## src/rtl/ifns_code_rx_fifo_if.sv

```systemverilog
// ifns_code_rx_fifo_if: link-side and decoder-side valid/ready handshake for the IFNS RX FIFO.
interface ifns_code_rx_fifo_if #(parameter int CODE_W = 33);
   logic              in_valid;
   logic              in_ready;
   logic [CODE_W:1]   in_code;
   logic              out_valid;
   logic              out_ready;
   logic [CODE_W:1]   out_code;
   modport master (output in_valid, in_code, out_ready, input in_ready, out_valid, out_code);
   modport slave  (input in_valid, in_code, out_ready, output in_ready, out_valid, out_code);
endinterface

```

## src/rtl/ifns_code_rx_fifo.sv

```systemverilog
// ifns_code_rx_fifo: show-ahead elastic buffer feeding the IFNS decoder codein[33:1].
// Optional statistics counters built only when IFNS_RX_STATS_EN is defined.
module ifns_code_rx_fifo #(
   parameter int CODE_W = 33,
   parameter int DEPTH  = 4,
   parameter int ADDR_W = 2
) (
   input  logic                 clock,
   input  logic                 rst,
   input  logic                 flush,
   ifns_code_rx_fifo_if.slave   bus,
   output logic [ADDR_W:0]      level,
   output logic [15:0]          word_cnt,
   output logic [15:0]          stall_cnt
);
   localparam logic [ADDR_W:0] FULL = (ADDR_W+1)'(DEPTH);
   logic [CODE_W:1]   mem_q [DEPTH];
   logic [CODE_W:1]   mem_d [DEPTH];
   logic [ADDR_W-1:0] wr_ptr_q, wr_ptr_d, rd_ptr_q, rd_ptr_d;
   logic [ADDR_W:0]   level_q, level_d;
   logic              push, pop;
   assign bus.in_ready  = (level_q != FULL) & ~flush & ~rst;
   assign bus.out_valid = level_q != '0;
   assign bus.out_code  = bus.out_valid ? mem_q[rd_ptr_q] : '0;
   assign level         = level_q;
   // Flush discards whatever handshake happens in its cycle.
   assign push = bus.in_valid & bus.in_ready;
   assign pop  = bus.out_valid & bus.out_ready & ~flush;
   always_comb begin
      mem_d = mem_q;
      if (push) mem_d[wr_ptr_q] = bus.in_code;
      wr_ptr_d = flush ? '0 : wr_ptr_q + ADDR_W'(push);
      rd_ptr_d = flush ? '0 : rd_ptr_q + ADDR_W'(pop);
      level_d  = flush ? '0 : level_q + (ADDR_W+1)'(push) - (ADDR_W+1)'(pop);
   end
   always_ff @(posedge clock) begin
      mem_q <= mem_d;
      if (rst) begin
         wr_ptr_q <= '0;
         rd_ptr_q <= '0;
         level_q  <= '0;
      end else begin
         wr_ptr_q <= wr_ptr_d;
         rd_ptr_q <= rd_ptr_d;
         level_q  <= level_d;
      end
   end
`ifdef IFNS_RX_STATS_EN
   logic [15:0] word_cnt_q, word_cnt_d, stall_cnt_q, stall_cnt_d;
   always_comb begin
      word_cnt_d  = word_cnt_q + 16'(pop && word_cnt_q != 16'hFFFF);
      stall_cnt_d = stall_cnt_q + 16'(bus.in_valid && !bus.in_ready && stall_cnt_q != 16'hFFFF);
   end
   always_ff @(posedge clock) begin
      if (rst) begin
         word_cnt_q  <= '0;
         stall_cnt_q <= '0;
      end else begin
         word_cnt_q  <= word_cnt_d;
         stall_cnt_q <= stall_cnt_d;
      end
   end
   assign word_cnt  = word_cnt_q;
   assign stall_cnt = stall_cnt_q;
`else
   assign word_cnt  = '0;
   assign stall_cnt = '0;
`endif
endmodule

```

## src/flat_wrapper.sv

```systemverilog
// flat-port wrapper written by rule: the top's interface ports become plain ports
module ifns_code_rx_fifo_flat 
#(
   parameter int CODE_W = 33,
   parameter int DEPTH  = 4,
   parameter int ADDR_W = 2
)
  (clock, rst, flush, level, word_cnt, stall_cnt, bus_in_valid, bus_in_code, bus_out_ready, bus_in_ready, bus_out_valid, bus_out_code);
  ifns_code_rx_fifo_if #(.CODE_W(CODE_W)) bus_i ();
  input  logic clock;
  input  logic rst;
  input  logic flush;
  output logic [ADDR_W:0] level;
  output logic [15:0] word_cnt;
  output logic [15:0] stall_cnt;
  input wire logic [$bits(bus_i.in_valid)-1:0] bus_in_valid;
  input wire logic [$bits(bus_i.in_code)-1:0] bus_in_code;
  input wire logic [$bits(bus_i.out_ready)-1:0] bus_out_ready;
  output wire logic [$bits(bus_i.in_ready)-1:0] bus_in_ready;
  output wire logic [$bits(bus_i.out_valid)-1:0] bus_out_valid;
  output wire logic [$bits(bus_i.out_code)-1:0] bus_out_code;
  assign bus_i.in_valid = bus_in_valid;
  assign bus_i.in_code = bus_in_code;
  assign bus_i.out_ready = bus_out_ready;
  assign bus_in_ready = bus_i.in_ready;
  assign bus_out_valid = bus_i.out_valid;
  assign bus_out_code = bus_i.out_code;
  ifns_code_rx_fifo #(.CODE_W(CODE_W), .DEPTH(DEPTH), .ADDR_W(ADDR_W)) u_core (.clock(clock), .rst(rst), .flush(flush), .bus(bus_i), .level(level), .word_cnt(word_cnt), .stall_cnt(stall_cnt));
endmodule
```

## config.mk

```make
export PLATFORM = ihp-sg13g2
export DESIGN_NAME = ifns_code_rx_fifo_flat
export DESIGN_NICKNAME = d
export VERILOG_FILES = /design/src/rtl/ifns_code_rx_fifo_if.sv /design/src/rtl/ifns_code_rx_fifo.sv /design/src/flat_wrapper.sv
export SDC_FILE = /design/constraint.sdc
export NUM_CORES = 1
export LEC_CHECK = 0
export BUFFER_PORTS_ARGS = -buffer_cell sg13g2_buf_2
export CAP_MARGIN = 20
export CORE_MARGIN = 22
export CORE_UTILIZATION = 50
export CTS_BUF_LIST = sg13g2_buf_2 sg13g2_buf_4 sg13g2_buf_8
export CTS_CLUSTER_DIAMETER = 60
export CTS_CLUSTER_SIZE = 5
export DETAILED_ROUTE_END_ITERATION = 6
export HOLD_SLACK_MARGIN = 0.08
export PLACE_DENSITY = 0.76
export REMOVE_ABC_BUFFERS = 1
export SLEW_MARGIN = 10
export SYNTH_ARGS = -nofsm -noshare
export SYNTH_HDL_FRONTEND = slang
export SYNTH_SLANG_ARGS = --single-unit
```

## constraint.sdc

```tcl
create_clock -name clock -period 2.3 [get_ports clock]
set_input_delay 0.46 -clock clock [delete_from_list [all_inputs] [get_ports clock]]
set_output_delay 0.46 -clock clock [all_outputs]
set_load 0.05 [all_outputs]
```

# Yosys cells after proc, flatten, opt, wreduce, memory -nomap -nowiden
# Cells that the tools add are included.
[op_classes]
addsub = 4
eq_ne = 1
order_cmp = 3
n_bitwise = 9
mux = 7
n_reduce_logical = 3
[op_table]
columns = ["op", "count"]
rows = [
  ["$bwmux 132", 1],
  ["$mux 33", 4],
  ["$bmux 33 s2", 1],
  ["$demux 33 s2", 1],
  ["$ge 3x3->1 const B", 2],
  ["$not 2->3", 2],
  ["$and 1x1->1", 5],
  ["$add 2x1->2", 2],
  ["$add 3x1->3", 1],
  ["$lt 3x1->1 const B", 1],
  ["$ne 3x3->1 const B", 1],
  ["$reduce_bool 3->1", 1],
  ["$sub 3x1->3", 1],
  ["$not 1->1", 2],
  ["$reduce_or 2->1", 1],
  ["$logic_and 1x1->1", 1],
]
[totals]
regBits = 139
output_inout_bits = 70
inputBits = 38

# Depth between registers and ports, before layout
# Gate-level depths: netlist (run 1).
[logic_depth]
word_depth = 6
depth_mapped = 9
ltp_nobuf = 5

# Worst setup path after synthesis (run 1)
# Ideal clock, no wire load.
[synth_path]
path_kind = "reg-to-output"
startpoint = "register u_core.level_q[2], in the netlist u_core.level[2]"
endpoint = "output port bus_out_code[23]"
arrival_ns = 1.224
slack_ns = 0.616
stages_incl_launch_ff = 6
n_path_buf = 2
path_cell_list = "dfrbpq_1 > buf_1 > nor3_1 > inv_1 > buf_1 > and2_1"
[synth_via]
elab_chain_len = 2
[synth_rtl]
columns = ["element", "line", "rtl"]
rows = [
  ["start: declaration", "ifns_code_rx_fifo.sv:20", "logic [ADDR_W:0] level_q, level_d;"],
  ["start signal: assignment", "ifns_code_rx_fifo.sv:45", "level_q <= level_d;"],
  ["$reduce_bool 3->1", "ifns_code_rx_fifo.sv:23", "assign bus.out_valid = level_q != '0;"],
  ["via bus_out_valid", "flat_wrapper.sv:20", "output wire logic [$bits(bus_i.out_valid)-1:0] bus_out_valid;"],
  ["$mux 33", "ifns_code_rx_fifo.sv:24", "assign bus.out_code = bus.out_valid ? mem_q[rd_ptr_q] : '0;"],
  ["end: declaration", "flat_wrapper.sv:21", "output wire logic [$bits(bus_i.out_code)-1:0] bus_out_code;"],
]
# The timed path passes the listed nets, and every way through them passes these cells.

# Worst setup path in the final report (run 1)
[layout_path]
startpoint = "register u_core.rd_ptr_q[0]"
endpoint = "output port bus_out_code[13]"
[layout_via]
elab_chain_len = 5
[layout_rtl]
columns = ["element", "line", "rtl"]
rows = [
  ["start: declaration", "ifns_code_rx_fifo.sv:19", "logic [ADDR_W-1:0] wr_ptr_q, wr_ptr_d, rd_ptr_q, rd_ptr_d;"],
  ["start signal: assignment", "ifns_code_rx_fifo.sv:44", "rd_ptr_q <= rd_ptr_d;"],
  ["$not 2->3 (implied by the code)", "ifns_code_rx_fifo.sv:24", ""],
  ["$bmux 33 s2", "ifns_code_rx_fifo.sv:24", ""],
  ["$mux 33 (implied by the code) (2 in series)", "ifns_code_rx_fifo.sv:24", ""],
  ["$mux 33", "ifns_code_rx_fifo.sv:24", ""],
]
# Every way passes these cells. The select of a mux whose other input is x is not followed.

==> results.json, run 1 <==
{
  "clockBufferDepth": 3,
  "coreArea_um2": 23440,
  "antenna_found_initial": 0,
  "cap_violations": 0,
  "critPathKind": "reg -> out",
  "ir_drop_mv": 5.679,
  "r2r_cells": 6,
  "critical_path.max_fanout": 8,
  "nets": 761,
  "boundaryPins": 108,
  "critPathCaptureType": "primary output",
  "clock.fmax_ghz": 0.4884,
  "clkSinkCount": 139,
  "power_density_nw_per_um2": 446.8,
  "dp_slack_ns": 0.3825,
  "rsz0062_at_grt": "false",
  "relSlewSlack": 0.8247,
  "postCtsHoldBufs": 0,
  "track_usage": 0.07388,
  "n_tap_cell": 0,
  "power_switching_w": 0.001123,
  "numCtsBuffers": 49,
  "hold_viol": 0,
  "die_area_um2": 39770,
  "p_seq_frac": 0.563,
  "cts_setup_buffers": 0,
  "grt_pass1_vias": 4486,
  "grt-ovfl-total": 0,
  "r2r_start": "u_core.level[0]",
  "p_int_w": 0.005447,
  "worst_path_most_repeated_cell": "buf_2",
  "drive_gt1_frac": 0.1885,
  "syn2layout_area_growth_pct": 21.73,
  "cpMaxStageDelayCell": "dfrbpq_1",
  "r2r_slack_ns": 0.74,
  "path_cells": "buf_2, buf_8, mux4_1, and2_1, buf_2",
  "synth.area.top_cells": "dfrbpq_1, mux2_1, mux4_1, and2_1, buf_1",
  "seq_area_frac_synth": 0.5637,
  "fin_crit_ns": 2.047,
  "p_leak_nw": 650.9,
  "hold-path-endpoint": "u_core.mem_q[82]",
  "viasPerCell": 5.411,
  "outcome": "finished, violations left",
  "worst_pin_slew_ns": 0.4395,
  "drt_pre_antenna_iters": 4,
  "grt_max_degree": 17,
  "cp-start-kind": "register",
  "crit_buf_inv": 3,
  "cts.clk_slew.worst_paths_ns": 0.03,
  "clkPwrFrac": 0.360,
  "totalWireLength_um": 21520,
  "hp-class": "reg -> reg",
  "clock_skew_ns": 0.007205,
  "port_buffers": 75,
  "hpwl_um": 16250,
  "ant_nets": 0,
  "failed_checks": "max-fanout violations",
  "pwr-share-comb": 0.077,
  "setup_viol": 0,
  "cts_root_buf": "buf_8",
  "ctsResizeCount": 0,
  "placementRows": 40,
  "post-route-period-util": 0.8901,
  "initial_utilization": 0.5153,
  "wl_per_cell_um": 29.39,
  "grt_pass1_wl_um": 32900,
  "synth_top_area_share": 0.5637,
  "syn_area_um2": 12080,
  "worstPathArrival_ns": 1.59,
  "worstSkewPairLatency_ns": 0.30,
  "drtIter0Drc": 129,
  "crit_required_ns": 1.84,
  "synth_flop_cell": "dfrbpq_1",
  "holdWs_ns": 0.3159,
  "syn_inst": 450,
  "slew_viol_final": 0,
  "drc": 0,
  "die_h_um": 199.4,
  "hold_start": "u_core.mem_q[82]",
  "drv_fanout": 1,
  "die_w_um": 199.4,
  "holdPathStages": 1,
  "cts_tree": "built",
  "synth_top_area_cell": "dfrbpq_1",
  "swShare": 0.1709,
  "diodes": 0,
  "critical-path-top-delay-family": "buffers and inverters",
  "setup_slack_ns": 0.2527,
  "h-tree-depth": 5,
  "cpPeakStageDelay_ns": 0.37,
  "synth_cell_types": 30,
  "synth_seq_cells": 139,
  "yosysWarnings": 1,
  "place_congestion": 0.5515,
  "synth_area_per_cell_um2": 26.85,
  "vias": 3961,
  "r2r-end": "u_core.mem_q[60]"
}
## synth_stat cells, types with 3 or more instances
| cell type | number |
|---|---|
| buf_16 | 6 |
| a21oi_1 | 3 |
| mux2_1 | 132 |
| buf_1 | 42 |
| inv_1 | 4 |
| buf_8 | 6 |
| nor2_1 | 6 |
| nor2b_1 | 3 |
| mux4_1 | 33 |
| dfrbpq_1 | 139 |
| and2_1 | 35 |
| xnor2_1 | 3 |
| nor3_1 | 4 |
| buf_2 | 6 |
| buf_4 | 5 |
## cell type report
type / count / area (um2)
Clock buffer: 49 / 1156
Tie cell: 171 / 1241
Inverter: 5 / 32.66
Clock inverter: 11 / 59.88
Fill cell: 1085 / 8736
Sequential cell: 139 / 6809
Timing Repair Buffer: 118 / 1029
Multi-Input combinational cell: 239 / 4378
## sequential cells by signal, summed over array words and instances, names as in the netlist
name             count
u_core.mem_q       132
u_core.rd_ptr_q      2
u_core.wr_ptr_q      2
u_core.level         3
## stage by stage
step                      instance area, um2  setup TNS [ns]  cells    util  power, W
after floorplan                        12460          -50.58    554       -  0.004089
after global placement                 13490               0    672  0.5755  0.004202
after detailed placement               13490               0    672  0.5755  0.004224
after CTS                              14710               0    732  0.6273  0.006583
after global routing                   14710               0    732  0.6273  0.006765
final                                  14710               0    732  0.6273  0.006570
## metal layers
layer   vias to the layer above  track usage  wire length [um]
Metal2                     1828       0.1808             11650
Metal4                        0    0.0002254               136
Metal3                       21       0.1211              9728
Metal1                     2112            -                 -
Metal5                        -            0                 0
## cells by family (layout without fill, tap and decap cells)
group                     Yosys count  count (layout)  share of synthesized area
xor gates and xnor gates            3               3                   0.003605
AOI/OAI and AO/OA                   9               9                   0.008261
buffers and inverters              70             183                    0.07269
muxes                             165             165                     0.3023
and+or+nand+nor                    62              62                    0.04821
other                               2             171                   0.001202
DFF                               139             139                     0.5637
## cells in the final DEF, fill, tap and decap left out, drive strengths merged
cell	netlist	layout
a21o	2	2
a21oi	3	3
a221oi	2	2
and2	35	35
and3	2	2
buf	65	167
dfrbpq	139	139
inv	5	16
mux2	132	132
mux4	33	33
nand2	2	2
nand2b	1	1
nand3	1	1
nand4	2	2
nor2	6	6
nor2b	3	3
nor3	4	4
nor4	3	3
o21ai	2	2
or2	1	1
or3	2	2
tiehi	1	139
tielo	1	32
xnor2	3	3
## how the worst max path moves through the flow
stage | slack [ns] | end | depth (start not counted) | from
after detailed placement | 0.38 | u_core.mem_q[60] | 7 | flush
after global routing | 0.16 | bus_out_code[23] | 6 | u_core.level[0]
after floorplan | -0.58 | u_core.mem_q[66] | 4 | flush
final | 0.25 | bus_out_code[13] | 5 | u_core.rd_ptr_q[0]
after CTS | 0.23 | bus_out_code[13] | 5 | u_core.rd_ptr_q[0]
after global placement | 0.47 | u_core.mem_q[56] | 7 | flush
## power by group through the flow
stage          combinational [W]  clock (W)  sequential, W
2_1_floorplan           0.000399          0        0.00369
3_3_place_gp            0.000489          0        0.00371
3_5_place_dp            0.000499          0        0.00372
4_1_cts                 0.000505    0.00238        0.00370
5_1_grt                 0.000549    0.00250        0.00372
6_report                0.000507    0.00236        0.00370
Note: power is estimated with default switching activity, not from simulation.
==> run 2, diff against run 1 <==
==> constraint.sdc (replaced) <==
create_clock -name clock -period 2.3 [get_ports clock]
set_input_delay 0.23 -clock clock [delete_from_list [all_inputs] [get_ports clock]]
set_output_delay 0.23 -clock clock [all_outputs]
set_load 0.05 [all_outputs]
==> results.json, run 2 (same netlist as run 1, synthesis figures left out) <==
{
  "numCtsBuffers": 49,
  "worstPathArrival_ns": 1.59,
  "hpwl_um": 16250,
  "drc": 0,
  "layout_common_cells": "dfrbpq_1, tiehi, mux2_1, buf_2, buf_8",
  "syn2layout_area_growth_pct": 21.42,
  "die_w_um": 199.4,
  "finalNonFillerCells": 729,
  "grt_max_degree": 17,
  "placementRows": 40,
  "clkSinkCount": 139,
  "diodes": 0,
  "cp-start-kind": "register",
  "grt-ovfl-total": 0,
  "boundaryPins": 108,
  "final_util": 0.6257,
  "worst_path_most_repeated_cell": "buf_2",
  "place_congestion": 0.5572,
  "drv_fanout": 1,
  "die_h_um": 199.4,
  "slew_viol_final": 0,
  "path_cells": "buf_2, buf_2, mux4_1, and2_1, buf_2",
  "coreArea_um2": 23440,
  "tns_ns": 0,
  "ctsResizeCount": 0,
  "final.fill_count": 1129,
  "clock_skew_ns": 0.009042,
  "holdWs_ns": 0.1414,
  "track_usage": 0.07314,
  "cpPeakStageDelay_ns": 0.30,
  "cts_setup_buffers": 0,
  "drtIter0Drc": 129,
  "h-tree-depth": 5,
  "grt_pass1_wl_um": 32410,
  "regMostFlops": "u_core.mem_q",
  "failed_checks": "max-fanout violations",
  "metal2_length_um": 11300,
  "hold_viol": 0,
  "n_tap_cell": 0,
  "clockBufferDepth": 3,
  "cts_tree": "built",
  "outcome": "finished, violations left",
  "worstSkewPairLatency_ns": 0.30,
  "post-place-cells": 669,
  "p_leak_nw": 646.1,
  "crit_required_ns": 2.07,
  "cpMaxStageDelayCell": "mux4_1",
  "hp-class": "in -> reg",
  "setup_viol": 0,
  "wl_per_cell_um": 29.04,
  "port_buffers": 75,
  "power_density_nw_per_um2": 446.4,
  "dp_slack_ns": 0.5367,
  "die_area_um2": 39770,
  "vias": 3895,
  "viasPerCell": 5.343,
  "critPathCaptureType": "primary output",
  "critical_path.max_fanout": 8,
  "critPathKind": "reg -> out",
  "setup_slack_ns": 0.4763,
  "ant_nets": 0,
  "rsz0062_at_grt": "false",
  "relSlewSlack": 0.8228,
  "cts_root_buf": "buf_8",
  "postCtsHoldBufs": 0,
  "drive_gt1_frac": 0.1838,
  "post-route-period-util": 0.7929,
  "highest_layer": "Metal4",
  "metal3_length_um": 9663,
  "cts.clk_slew.worst_paths_ns": 0.03,
  "worst_pin_slew_ns": 0.4443,
  "initial_utilization": 0.5153,
  "cap_violations": 0,
  "fin_crit_ns": 1.824,
  "totalWireLength_um": 21170,
  "antenna_found_initial": 0,
  "wl_metal4_um": 210,
  "ir_drop_mv": 4.162,
  "grt_pass1_vias": 4461,
  "clock.fmax_ghz": 0.5483,
  "drt_pre_antenna_iters": 4,
  "nets": 758,
  "largest_reg_flops": 132
}
run 2: metrics by stage:
step | power (W) | area, um2
global placement | 0.004201 | 13450
CTS | 0.006572 | 14670
detailed placement | 0.004223 | 13450
floorplan | 0.004089 | 12460
finish | 0.006548 | 14670
global route | 0.006747 | 14670
run 2: final cells by class:
| class | count | area (um2) | share of cell area |
|---|---|---|---|
| clock buffers | 49 | 1156 | 0.07880 |
| repair buffers | 115 | 990.7 | 0.06754 |
| tie cells | 171 | 1241 | 0.08461 |
| inverters | 5 | 32.66 | 0.002227 |
| flip-flops and latches | 139 | 6809 | 0.4643 |
| clock inverters | 11 | 59.88 | 0.004082 |
| multi-input cells | 239 | 4378 | 0.2985 |
run 2: worst paths after layout:
kind	cells after the start	end	startpoint	slack (ns)
setup / recovery	5	bus_out_code[3]	u_core.rd_ptr_q[0]	0.48
hold / removal	2	u_core.mem_q[80]	bus_in_code[14]	0.14
setup reg to reg	6	u_core.mem_q[69]	u_core.level[0]	0.73
hold reg to reg	1	u_core.mem_q[94]	u_core.mem_q[94]	0.31
run 2: critical path, delay by kind of cell (launching register included):
kind	cells	cell delay (ns)
buffers and inverters	3	0.66
DFF	1	0.25
muxes	1	0.30
and+or+nand+nor	1	0.09
run 2: report_power, final:
part	total, W	switching (W)	internal (W)
combinational	0.000503	0.000236	0.000267
sequential	0.00370	0.0000898	0.00361
clock	0.00235	0.000776	0.00157
run 2: layer usage:
layer,track usage,vias to the layer above
Metal4,0,0
Metal3,0.1197,32
Metal1,-,2113
Metal5,0,-
Metal2,0.1794,1750
